[src/rtl/decode_stage_ctrl.sv]
// Decode-stage controller: owns the IF/ID register, performs the valid/ready
// handshake toward fetch and EX, inserts load-use bubbles and squashes the
// stage for a programmable window after a taken branch/jump.
module decode_stage_ctrl #(
  parameter int unsigned FLUSH_CYCLES = 1,
  parameter int unsigned CNT_W        = 16
) (
  input  logic             clk,
  input  logic             reset_n,
  input  logic             if_valid,
  input  logic [31:0]      if_instr,
  input  logic [31:0]      if_pc,
  output logic             if_ready,
  output logic [31:0]      id_instr,
  output logic [31:0]      id_pc,
  output logic             id_valid,
  output logic             id_issue,
  input  logic             ex_ready,
  input  logic             ex_mem_read,
  input  logic [4:0]       ex_rd,
  input  logic             flush,
  output logic             hazard_stall,
  output logic             flushing,
  output logic [CNT_W-1:0] stall_count
);

  localparam logic [31:0] NOP_INSTR    = 32'h0000_0013;
  localparam logic [3:0]  FLUSH_RELOAD = 4'(FLUSH_CYCLES - 1);

  localparam logic [6:0] OP_LUI    = 7'b0110111;
  localparam logic [6:0] OP_AUIPC  = 7'b0010111;
  localparam logic [6:0] OP_JAL    = 7'b1101111;
  localparam logic [6:0] OP_RTYPE  = 7'b0110011;
  localparam logic [6:0] OP_STORE  = 7'b0100011;
  localparam logic [6:0] OP_BRANCH = 7'b1100011;

  typedef enum logic [1:0] {RUN, STALL, FLUSH} state_t;

  state_t     state, state_next;
  logic [3:0] flush_cnt;
  logic [6:0] opcode;
  logic       in_flush, rs1_used, rs2_used, hazard, transfer, load;

  // Source-register usage decode and load-use hazard against the EX load
  always_comb begin
    in_flush = (state == FLUSH);
    opcode   = id_instr[6:0];
    rs1_used = !(opcode == OP_LUI || opcode == OP_AUIPC || opcode == OP_JAL);
    rs2_used = (opcode == OP_RTYPE || opcode == OP_STORE || opcode == OP_BRANCH);
    hazard   = id_valid && ex_mem_read && (ex_rd != 5'd0) && !in_flush &&
               ((rs1_used && (ex_rd == id_instr[19:15])) ||
                (rs2_used && (ex_rd == id_instr[24:20])));
  end

  // Handshakes toward EX and fetch; fetch input is sunk while flushing
  always_comb begin
    id_issue     = id_valid && !hazard && !in_flush && !flush;
    transfer     = id_issue && ex_ready;
    if_ready     = in_flush || (!flush && (!id_valid || transfer));
    load         = if_valid && if_ready && !in_flush;
    hazard_stall = hazard;
    flushing     = in_flush;
  end

  // Next-state selection; a flush overrides every other transition
  always_comb begin
    state_next = state;
    if (flush) begin
      state_next = FLUSH;
    end else begin
      unique case (state)
        RUN:     state_next = hazard ? STALL : RUN;
        STALL:   state_next = hazard ? STALL : RUN;
        FLUSH:   state_next = (flush_cnt == 4'd0) ? RUN : FLUSH;
        default: state_next = RUN;
      endcase
    end
  end

  // State register
  always_ff @(posedge clk or negedge reset_n) begin
    if (!reset_n) state <= RUN;
    else          state <= state_next;
  end

  // Flush window counter: reloaded by every flush, counts down while in FLUSH
  always_ff @(posedge clk or negedge reset_n) begin
    if (!reset_n)                         flush_cnt <= 4'd0;
    else if (flush)                       flush_cnt <= FLUSH_RELOAD;
    else if (in_flush && flush_cnt != 4'd0) flush_cnt <= flush_cnt - 4'd1;
  end

  // IF/ID pipeline register
  always_ff @(posedge clk or negedge reset_n) begin
    if (!reset_n) begin
      id_valid <= 1'b0;
      id_instr <= NOP_INSTR;
      id_pc    <= '0;
    end else if (flush) begin
      id_valid <= 1'b0;
      id_instr <= NOP_INSTR;
    end else if (load) begin
      id_valid <= 1'b1;
      id_instr <= if_instr;
      id_pc    <= if_pc;
    end else if (transfer) begin
      id_valid <= 1'b0;
    end
  end

  // Saturating count of load-use bubble cycles
  always_ff @(posedge clk or negedge reset_n) begin
    if (!reset_n)                          stall_count <= '0;
    else if (hazard && stall_count != '1)  stall_count <= stall_count + 1'b1;
  end

endmodule

[config.mk]
export PLATFORM = ihp-sg13g2
export DESIGN_NAME = decode_stage_ctrl
export DESIGN_NICKNAME = d
export VERILOG_FILES = /design/src/rtl/decode_stage_ctrl.sv
export SDC_FILE = /design/constraint.sdc
export NUM_CORES = 1
export LEC_CHECK = 0
export ABC_AREA = 1
export BUFFER_PORTS_ARGS = -buffer_cell sg13g2_buf_2
export CORE_MARGIN = 18
export CORE_UTILIZATION = 51
export CTS_CLUSTER_DIAMETER = 40
export DETAILED_ROUTE_END_ITERATION = 10
export PLACE_DENSITY = 0.92
export SETUP_SLACK_MARGIN = 0.3
export SLEW_MARGIN = 20
export SYNTH_ARGS = -nofsm -noshare
export SYNTH_HDL_FRONTEND = slang
export SYNTH_SLANG_ARGS = --single-unit
[constraint.sdc]
create_clock -name clk -period 2 [get_ports clk]
set_input_delay 0.3 -clock clk [delete_from_list [all_inputs] [get_ports clk]]
set_output_delay 0.3 -clock clk [all_outputs]
set_load 0.05 [all_outputs]
-- Yosys cells after proc, flatten, opt, wreduce, memory -nomap -nowiden
Index checks and enable logic that the tools add are counted.
- flip-flop bits (word level): 87
- input bits: 75
- output and inout bits: 85
- logic and storage cells: 67
- add/subtract/negate cells: 2
- equal/unequal tests: 11
- multiplexer cells: 11
- bitwise logic cells: 1
- reductions and logical operators: 36
- operators by type and width (operator ; number):
    32-bit two-way mux ; 2
    7-bit by 6-bit equality test with 1-bit output, second input constant ; 3
    16-bit by 1-bit adder with 16-bit output, second input constant ; 1
    16-bit inequality test, second input constant ; 1
    1-bit logical AND ; 15
    7-bit equality test, second input constant ; 2
    5-bit equality test ; 2
    4-bit two-way mux ; 2
    7-bit by 5-bit equality test with 1-bit output, second input constant ; 1
    1-bit logical OR ; 7
    1-bit zero test ; 5
    5-bit nonzero test ; 1
    4-bit zero test ; 1
    1-bit two-way mux ; 4
    2-bit two-way mux ; 2
    2-bit one-hot mux with 2 select lines ; 1
    2-bit nonzero test ; 2
    4-bit nonzero test ; 1
    4-bit by 1-bit subtractor with 4-bit output, second input constant ; 1
    3-bit nonzero test ; 1
    2-bit by 1-bit equality test with 1-bit output, second input constant ; 1
    2-bit equality test, second input constant ; 1
    2-bit zero test ; 1
    2-bit AND reduction ; 1
    2 further kinds ; 2

-- Depth between registers and ports, before layout
Gate-level depths: netlist of the first run.
- depth after elaboration: 19
- depth in mapped cells: 14
- mapped depth without buffers: 12

-- Worst setup path after synthesis of the first run
Ideal clock, no wire load.
- path type: reg2out
- from: reg state[1]
- to: out id_issue
- arrival: 1627 ps
- data required time: 1700 ps
- setup slack: 73 ps
- cell stages (with the launch flop): 9
- path buffers: 1
- cells stage by stage: dfrbpq_1 nor2b_1 inv_1 nand4_1 nor2_1 nand2_1 inv_1 buf_1 nor2b_1
- word-level cells in the longest chain between the ends: 8
- RTL lines (what ; line ; RTL):
    start, declared ; 39 ; state_t state, state_next;
    start signal, assigned ; 83 ; else state <= state_next;
    2-bit equality test ; 46 ; in_flush = (state == FLUSH);
    net flushing ; 23 ; output logic flushing,
    1-bit zero test ; 50 ; hazard = id_valid && ex_mem_read && (ex_rd != 5'd0) && !in_flush &&
    1-bit logical AND (2 in series) ; 50 ;
    net hazard_stall ; 22 ; output logic hazard_stall,
    1-bit zero test ; 57 ; id_issue = id_valid && !hazard && !in_flush && !flush;
    1-bit logical AND (3 in series) ; 57 ;
    end, declared ; 17 ; output logic id_issue,
The timed path passes the listed nets, and every way through them passes these cells.

-- Worst setup path after layout of the first run
- from: reg id_instr[4]
- to: out if_ready
- word-level cells in the longest chain between the ends: 15
- elaborated cells on any way between the ends: 23
- those cells by class: eq/ne: 6; reduce/logical: 17
- RTL lines (what ; line ; RTL):
    start, declared ; 14 ; output logic [31:0] id_instr,
    start signal, assigned ; 104 ; id_instr <= if_instr;
    7-bit by 6-bit equality test with 1-bit output / 7-bit by 5-bit equality test with 1-bit output (equally long branches) ; 48 ; rs1_used = !(opcode == OP_LUI || opcode == OP_AUIPC || opcode == OP_JAL);
    1-bit logical OR (2 in series) ; 48 ;
    1-bit zero test ; 48 ;
    1-bit logical AND ; 51 ; ((rs1_used && (ex_rd == id_instr[19:15])) ||
    1-bit logical OR (*) ; 51 ;
    1-bit logical AND (*) ; 50 ;
    1-bit zero test (*) ; 57 ;
    1-bit logical AND (*) (3 in series) ; 57 ;
    1-bit logical AND (*) ; 58 ; transfer = id_issue && ex_ready;
    1-bit logical OR (*) ; 59 ; if_ready = in_flush || (!flush && (!id_valid || transfer));
    1-bit logical AND (*) ; 59 ;
    1-bit logical OR (*) ; 59 ;
    end, declared ; 13 ; output logic if_ready,
Mark *: on every way between the ends. The rest lies on a longest branch, timed or not.

==> results.md, run 1 <==
- CP Data Required Time: 1.70 ns
- Post-cts hold buffer count: 0
- Cell row count: 31
- CP Launch Type: flip-flop
- GRT Metal4 Usage: 0.005840
- CTS tree: done
- Number of global-route vias before repair: 3,901
- Die area: 0.02440 mm^2
- Fmax: 587.6 MHz
- Syn_nets: 534
- Worst vdd ir: 5.867 mV
- Worst-margin pin slew: 0.2471 ns
- H-tree levels: 4
- Layout Skew: 0.004446 ns
- Power Density: 591.8 mW/mm^2
- Final Hold Viols: 0
- Total Wirelength: 17,540 um
- Drc violations: 0
- Crit path time final: 1.702 ns
- GRT overflow: 0
- Main synth FF type: dfrbpq_1
- Failing checks: max-fanout violations
- Via density: 5.646
- Worst-case clock buffer depth: 2
- Top Ports: 160
- Antenna violations before repair: 0
- Yosys synthesis warning count: 1
- Pre-antenna DRT Iters: 4
- Crit Path Max Fanout: 2
- CTS buffer count: 17
- CP Class: flip-flop to output pin
- Top-area cell type share of the netlist area: 0.5784
- Crit path buffers/inverters: 3
- Final #Nets: 755
- Initial Utilization: 0.5261
- Syn Area/Cell: 16.05 um^2
- Global routing usage on Metal3: 0.1370
- Syn-to-layout area delta: 33.07%
- Tapcell Cnt: 0
- Final GP Congestion: 0.5483
- Register Area: 0.004273 mm^2
- Die width: 156.2 um
- Global-route wire length before repair: 26,280 um
- DRT antenna net count: 0
- Top post-synthesis cells by count: nand2_1 (95), dfrbpq_1 (87), nand3_1 (83), inv_1 (56), o21ai_1 (43)
- Yosys reg bits: 87
- HP Class: input port to flip-flop
- 1st-iter DRT viols: 210
- CP max stage cell: dfrbpq_2
- CP max stage delay: 0.20 ns
- Worst rel slew slack: 0.9015
- Port buffer count: 159
- Via count: 3,879
- Clock Latency Late Sink: 0.33 ns
- # Max-Cap Violations: 0
- CTS sink cnt: 87
- Most frequent CP cell: nand2_2
- Synth top area cells: dfrbpq_1 (58%), nand3_1 (10%), nand2_1 (9.4%)
- Fill count: 652
- CTS root buf: buf_4
- Yosys cell types: 21
- Data arrival time of the worst path: 1.40 ns
- GRT Util Overall: 0.09582
- Busiest grt layer: Metal2
- Metal2 Usage GRT: 0.2549
- Diode count: 0
- Mapped Area: 0.007368 mm^2
- Die height: 156.2 um
- Worst-path clk slew: 0.03 ns
- Area occupied by multi-input gates: 0.002653 mm^2
- Crit-path leading delay family: simple AND/OR/NAND/NOR gates
- Area leader, netlist: dfrbpq_1
- Cells after DPL: 650
- Slew Viols, Final: 0
- Fin crit share: 0.8509
- Post-detail-place hpwl: 14,090 um
- Pin count of the biggest net entering global routing: 17
- Crit path capture type: output pin
- Cell Count, Final, Fillers Out: 687
- Register area share after synthesis: 0.5784
- Leakage: 331.4 nW
- Routed wire per std cell: 25.52 um
- Core Footprint: 0.01401 mm^2
- Share of cells above drive strength 1: 0.3304
- Crit-path cells: inv_4, nand2_2, nand3_1, buf_4, nor4_2, nand2_1, nand2_2, nand2_2, nand3_1, nand2_2, a21o_1, buf_8
- RSZ-0062 raised after global routing: true
- Final setup vio count: 0
- Top-count cell post-synth: nand2_1
- Outcome: finished with violations
- Post-route setup TNS: 0 ns
- Mapped Cells: 459
- Max-fanout violation count: 1
## flip-flops by register name, indices dropped and copies added (netlist names)
name	cells
state	2
stall_count	16
flush_cnt	4
id_instr	32
id_valid	1
id_pc	32
## area by class of cell
class                      count  area share
sequential                    87      0.4358
multi-input combinational    292      0.2705
timing repair buffer         226      0.2158
clock buffer                  17     0.03997
inverter                      56     0.03294
clock inverter                 9    0.004996
## per-stage QoR
| stage | utilization | power, W | area (um^2) | setup slack [ns] | hold slack (ns) |
|---|---|---|---|---|---|
| floorplan | - | 0.004127 | 7383 | 0.2077 | 0.2330 |
| detailed placement | 0.6475 | 0.004721 | 9068 | 0.1266 | 0.2591 |
| global route | 0.7001 | 0.006027 | 9805 | 0.1594 | 0.1078 |
| finish | 0.7001 | 0.005803 | 9805 | 0.2983 | 0.1385 |
| CTS | 0.6883 | 0.005817 | 9640 | 0.2403 | 0.1214 |
| global placement | 0.6475 | 0.004655 | 9068 | 0.2468 | 0.2417 |
## report_power, final
part	switching [W]	total (W)	internal, W
Combinational	0.00115	0.00164	0.000489
Sequential	0.000173	0.00311	0.00294
Clock	0.000439	0.00105	0.000616
Total	0.00176	0.00580	0.00404
## per-layer routing
metal	wire length, um	vias to the layer above
Metal2	10120	1781
Metal3	6712	84
Metal5	48	-
Metal4	658	6
Metal1	-	2008
## kinds of logic (layout without fill, tap and decap cells)
| group | Yosys count | count (layout) | synth area share |
|---|---|---|---|
| AOI/OAI and AO/OA | 50 | 50 | 0.06205 |
| xor gates and xnor gates | 15 | 15 | 0.02955 |
| buffers and inverters | 80 | 308 | 0.06747 |
| DFF | 87 | 87 | 0.5784 |
| and+or+nand+nor | 227 | 227 | 0.2625 |
## cell usage in the layout (no fill, tap or decap), types with 9 or more instances in the layout
cell / netlist / routed
buf_2: 1 / 164
nand3_1: 83 / 83
nor2_1: 10 / 10
o21ai_1: 43 / 43
nand2_1: 95 / 90
buf_4: 0 / 9
nand2_2: 12 / 17
buf_8: 1 / 21
buf_1: 22 / 48
dfrbpq_1: 87 / 81
inv_1: 56 / 63
## worst paths after layout
check,from,end,slack [ns],depth (start not counted)
min in group asynchronous,reset_n,id_pc[23]$_DFFE_PN0P_,0.22,1
hold / removal,flush,state[0]$_DFF_PN0_,0.14,2
setup reg to reg,stall_count[0]$_DFFE_PN0P_,stall_count[11]$_DFFE_PN0P_,0.41,11
max in group asynchronous,reset_n,stall_count[4]$_DFFE_PN0P_,1.21,3
setup / recovery,id_instr[4]$_DFFE_PN1P_,if_ready,0.30,12
hold reg to reg,state[1]$_DFF_PN0_,state[0]$_DFF_PN0_,0.27,1
## what timing repair did
action,4_1_cts,5_1_grt
setup buffers,6,5
gates resized for setup,20,22
hold endpoints to repair,0,0
setup endpoints to repair,48,65
pin swaps,3,4
No activity file was read; power rests on OpenSTA's default activity.
==> inputs of run 2 (changes only) <==
Settings changed: CORE_UTILIZATION 51 to 45, PLACE_DENSITY 0.92 to 0.87.
Clock period 2 ns to 1.5 ns, I/O delays scaled along.
==> results.md, run 2 (synthesized netlist as in run 1, its figures left out) <==
- Drc violations: 0
- Final WS setup: -0.1510 ns
- Via density: 5.605
- Via count: 4,120
- Power Density: 753.5 mW/mm^2
- DRT antenna net count: 0
- DR WL Metal3: 7044 um
- Layout Skew: 0.005761 ns
- Cells after DPL: 671
- Final #Nets: 797
- Antenna violations before repair: 0
- Crit Path Max Fanout: 2
- Fmax: 605.7 MHz
- CP Launch Type: flip-flop
- Wire length on Metal2: 11,300 um
- Pin count of the biggest net entering global routing: 17
- Cell Count, Final, Fillers Out: 735
- GRT Util Overall: 0.09490
- # Max-Cap Violations: 0
- CTS sink cnt: 87
- Initial Utilization: 0.4626
- Slew Viols, Final: 0
- Pre-antenna DRT Iters: 4
- Final setup vio count: 57
- H-tree levels: 4
- Fin crit share: 1.101
- CTS buffer count: 17
- Worst-margin pin slew: 0.2282 ns
- CTS root buf: buf_4
- RSZ-0062 raised after global routing: true
- Most frequent cells in the layout: buf_2 (175), nand2_1 (85), nand3_1 (83), dfrbpq_1 (69), buf_1 (66)
- Die area: 0.02688 mm^2
- Post-detail-place hpwl: 14,500 um
- CP Class: flip-flop to output pin
- Fill count: 754
- Routed wire per std cell: 25.93 um
- Metal4 WL: 712 um
- Tapcell Cnt: 0
- Share of cells above drive strength 1: 0.3850
- Port buffer count: 159
- Outcome: finished with violations
- Failing checks: max-fanout violations, negative setup slack
- Total Wirelength: 19,060 um
- Diode count: 0
- Die height: 164.0 um
- Final Hold Viols: 0
- Top Ports: 160
- Die width: 164.0 um
- Max-fanout violation count: 1
- GRT overflow: 0
- Area occupied by multi-input gates: 0.002691 mm^2
- 1st-iter DRT viols: 251
- HP Class: input port to flip-flop
- Number of global-route vias before repair: 4,035
- Crit path time final: 1.651 ns
- Most common cell after layout, fill and taps aside: buf_2
- Cell row count: 33
- CP Data Required Time: 1.27 ns
- Worst-case clock buffer depth: 2
- Global-route wire length before repair: 28,360 um
- Post-DP Area: 0.009399 mm^2
- Regs by FF count: id_instr (32), id_pc (32), stall_count (16)
- Data arrival time of the worst path: 1.43 ns
- Final GP Congestion: 0.5739
- Core Footprint: 0.01593 mm^2
- Worst vdd ir: 11.20 mV
- Worst rel slew slack: 0.9090
- Worst-path clk slew: 0.04 ns
- Clock Latency Late Sink: 0.34 ns
- Crit path capture type: output pin
- CTS tree: done
- Leakage: 417.3 nW
- Syn-to-layout area delta: 44.37%
- Post-route setup TNS: -1.513 ns
- Register Area: 0.004295 mm^2
- Final instance area: 0.01064 mm^2
run 2: cell types whose count changed in the layout (fill, tap and decap cells not counted), sizes merged:
cell / previous run / this run
buf: 243 / 291
run 2: routing by layer:
metal | vias up | track usage | share of wire
Metal5 | - | 0 | 0
Metal4 | 0 | 0.002053 | 0.037
Metal3 | 132 | 0.1262 | 0.37
Metal2 | 1898 | 0.2684 | 0.59
Metal1 | 2090 | - | -
run 2: final cells by class:
type                       count  area share
clock inverter                 9    0.004605
inverter                      56     0.03241
multi-input combinational    292      0.2529
timing repair buffer         268      0.2654
clock buffer                  23     0.04093
sequential                    87      0.4037
run 2: worst paths after layout:
path	startpoint	endpoint	slack [ns]	depth (start not counted)
worst max-delay path	id_instr[4]$_DFFE_PN1P_	if_ready	-0.15	11
max in group asynchronous	reset_n	id_pc[2]$_DFFE_PN0P_	0.94	3
worst max register to register	stall_count[0]$_DFFE_PN0P_	stall_count[3]$_DFFE_PN0P_	-0.12	18
worst min register to register	state[1]$_DFF_PN0_	state[0]$_DFF_PN0_	0.26	1
worst min-delay path	if_instr[8]	id_instr[8]$_DFFE_PN0P_	0.05	3
min in group asynchronous	reset_n	id_instr[3]$_DFFE_PN0P_	0.13	1
run 2: critical path: stages (launching register included):
cell	delay (ns)
dfrbpq_2	0.22
inv_8	0.03
nand2_2	0.03
nand3_1	0.13
nor4_2	0.12
nand2_1	0.10
nand2_2	0.05
nand2_2	0.06
nand3_1	0.05
nand2_2	0.05
a21o_2	0.16
buf_8	0.09
run 2: stage by stage:
stage                     total power [W]  worst slack, ns  utilization  hold WS (ns)
final                            0.008016          -0.1510       0.6679       0.05399
after CTS                        0.007996          -0.1493       0.6556       0.02763
after global routing             0.008329          -0.2700       0.6679       0.01973
after detailed placement         0.006373          -0.1156       0.5901        0.2487
after global placement           0.006296         -0.01892       0.5901        0.2417
after floorplan                  0.005665          -0.2901            -        0.2330
run 2: timing repair:
action	CTS	global route
endpoints found under the setup margin	84	84
resized for setup	58	23
pin swaps	23	10
setup buffers	25	7
gates cloned	0	0
hold buffers	0	0
run 2: power breakdown:
group / internal [W] / total, W / switching (W)
Clock: 0.000868 / 0.00149 / 0.000623
Combinational: 0.000794 / 0.00235 / 0.00156
Sequential: 0.00393 / 0.00417 / 0.000242
Total: 0.00559 / 0.00802 / 0.00242
==> inputs of run 3 (changes only) <==
Settings changed: ABC_AREA 1 to 0, PLACE_DENSITY 0.87 to 0.88.
==> results.md, run 3 <==
- Outcome: finished with violations
- Failing checks: max-fanout violations, negative setup slack
- Share of power burned in combinational logic: 0.189
- Data arrival time of the worst path: 1.43 ns
- Tot Pwr: 0.006206 W
- Cell Count, Final, Fillers Out: 556
- Worst-case clock buffer depth: 2
- Finished Core Util: 0.6729
- Worst rel slew slack: 0.9031
- Final #Nets: 618
- CP Launch Type: flip-flop
- Crit path capture type: output pin
- Worst-margin pin slew: 0.2429 ns
- Die area: 0.02587 mm^2
- Pin count of the biggest net entering global routing: 17
- Worst vdd ir: 5.664 mV
- Top post-synthesis cells by count: dfrbpq_1 (87), mux2_1 (66), nor2b_1 (29), inv_1 (21)
- Flop pwr share: 0.573
- GRT Util Overall: 0.08403
- Final setup vio count: 67
- Fin crit share: 1.101
- Share of cells above drive strength 1: 0.4478
- Antenna violations before repair: 0
- Register area share after synthesis: 0.6076
- Syn Area/Cell: 22.20 um^2
- Most frequent cells in the layout: buf_2 (162), dfrbpq_1 (67), mux2_1 (66), buf_1 (39), buf_8 (30)
- Die height: 160.9 um
- Initial Utilization: 0.4665
- Cell row count: 32
- 1st-iter DRT viols: 133
- Power Density: 613.3 mW/mm^2
- Pre-antenna DRT Iters: 4
- CTS tree: done
- Wire length on Metal2: 9201 um
- Clock power share: 0.238
- Max-fanout violation count: 1
- Crit Path Max Fanout: 4
- Routed wire per std cell: 29.28 um
- Area leader, netlist: dfrbpq_1
- Final Hold Viols: 0
- CP max stage delay: 0.21 ns
- Top layer in use: Metal5
- Internal power: 0.004798 W
- Mapped Area: 0.007014 mm^2
- # Max-Cap Violations: 0
- Post-detail-place hpwl: 12,570 um
- CTS buffer count: 17
- Switching Share: 0.2268
- Fmax: 605.5 MHz
- Leakage: 399.4 nW
- DRT antenna net count: 0
- Syn_nets: 391
- Drc violations: 0
- RSZ-0062 raised after global routing: true
- Syn-to-layout area delta: 44.26%
- HP Class: input port to flip-flop
- Total Wirelength: 16,280 um
- Yosys cell types: 26
- Most common cell after layout, fill and taps aside: buf_2
- Final WS setup: -0.1516 ns
- Regs by FF count: id_instr (32), id_pc (32), stall_count (16)
- Via density: 5.651
- GRT overflow: 0
- CP Class: flip-flop to output pin
- Metal4 WL: 491 um
- Main synth FF type: dfrbpq_1
- CTS sink cnt: 87
- Yosys synthesis warning count: 1
- Top Ports: 160
- Layout Skew: 0.008158 ns
- Top-count cell post-synth: dfrbpq_1
- DR WL Metal3: 6571 um
- Crit path time final: 1.652 ns
- Number of global-route vias before repair: 3,272
- Die width: 160.9 um
- Cells after DPL: 500
- Final GP Congestion: 0.5750
- CTS root buf: buf_4
- Post-Place Worst Slack: -0.02877 ns
- Switching power: 0.001408 W
- Core Footprint: 0.01504 mm^2
- Top-area cell type share of the netlist area: 0.6076
- Global-route wire length before repair: 24,100 um
- Crit-path cells: nand2b_1, nand4_1, nor4_2, o21ai_1, buf_4, buf_8, inv_8, nor4_2, buf_8
- Port buffer count: 159
- Tapcell Cnt: 0
- Slew Viols, Final: 0
- CP Data Required Time: 1.27 ns
- Yosys reg bits: 87
- Mapped Cells: 316
- Clock Latency Late Sink: 0.34 ns
- Synth top area cells: dfrbpq_1 (61%), mux2_1 (17%), nor2b_1 (3.8%)
- Hold WS: 0.07506 ns
- CP max stage cell: dfrbpq_2
- Via count: 3,142
- Worst-path clk slew: 0.04 ns
- Diode count: 0
- H-tree levels: 4
## run 3: changes by cell type after synthesis, sizes merged, moves of 7 or more
cell / change
o21ai: -38
nor4: +7
inv: -35
mux2: +66
nand2: -99
buf: -9
nor2b: +20
nand3: -77
## run 3: power by group through the flow
stage	sequential (W)	combinational, W	clock, W
2_1_floorplan	0.00399	0.000294	0
3_3_place_gp	0.00358	0.00109	0
3_5_place_dp	0.00359	0.00111	0
4_1_cts	0.00356	0.00113	0.00150
5_1_grt	0.00358	0.00123	0.00160
6_report	0.00356	0.00117	0.00148
## run 3: critical path, delay by kind of cell (launching register included)
family / cells / cell delay (ns)
AOI/OAI and AO/OA: 1 / 0.15
buffers and inverters: 4 / 0.38
and+or+nand+nor: 4 / 0.34
DFF: 1 / 0.21
## run 3: final cells by class
cell class | instances | area [um^2]
clock buffers | 23 | 435.5
clock inverters | 9 | 48.99
fillers | 665 | 4919
inverters | 21 | 128.8
multi-input cells | 193 | 2656
flip-flops and latches | 87 | 4298
repair buffers | 223 | 2551
## run 3: metrics by stage
stage	area (um^2)	TNS, ns
after global routing	10120	-15.10
after CTS	9727	-3.295
final	10120	-5.826
after detailed placement	8856	-0.08379
after global placement	8856	0
after floorplan	7220	0
## run 3: what timing repair did
action / 4_1_cts / 5_1_grt
endpoints found under the hold margin: 0 / 0
pin swaps: 8 / 19
setup endpoints to repair: 84 / 86
gates resized for setup: 33 / 30
setup buffers: 12 / 12
hold buffers: 0 / 0
## run 3: logic make-up after synthesis
kind of cell           share of synthesized area
buffers and inverters                    0.03570
XOR/XNOR                                 0.04759
AND/OR/NAND/NOR                           0.1167
AO/OA/AOI/OAI                            0.02172
multiplexers                              0.1707
flip-flops                                0.6076
## run 3: metal layers
metal	track usage	vias up
Metal1	-	1621
Metal2	0.2288	1452
Metal3	0.1206	67
Metal4	0	2
Metal5	0	-
## run 3: worst paths after layout
path | cells after the start | slack, ns | startpoint | endpoint
max reg2reg | 13 | -0.13 | id_instr[1]$_DFFE_PN1P_ | id_pc[17]$_DFFE_PN0P_
min reg2reg | 1 | 0.25 | state[1]$_DFF_PN0_ | state[0]$_DFF_PN0_
min | 2 | 0.08 | flush | id_valid$_DFFE_PN0P_
max | 9 | -0.15 | id_instr[6]$_DFFE_PN0P_ | id_issue
max in group asynchronous | 3 | 0.94 | reset_n | id_instr[18]$_DFFE_PN0P_
min in group asynchronous | 1 | 0.10 | reset_n | id_pc[7]$_DFFE_PN0P_
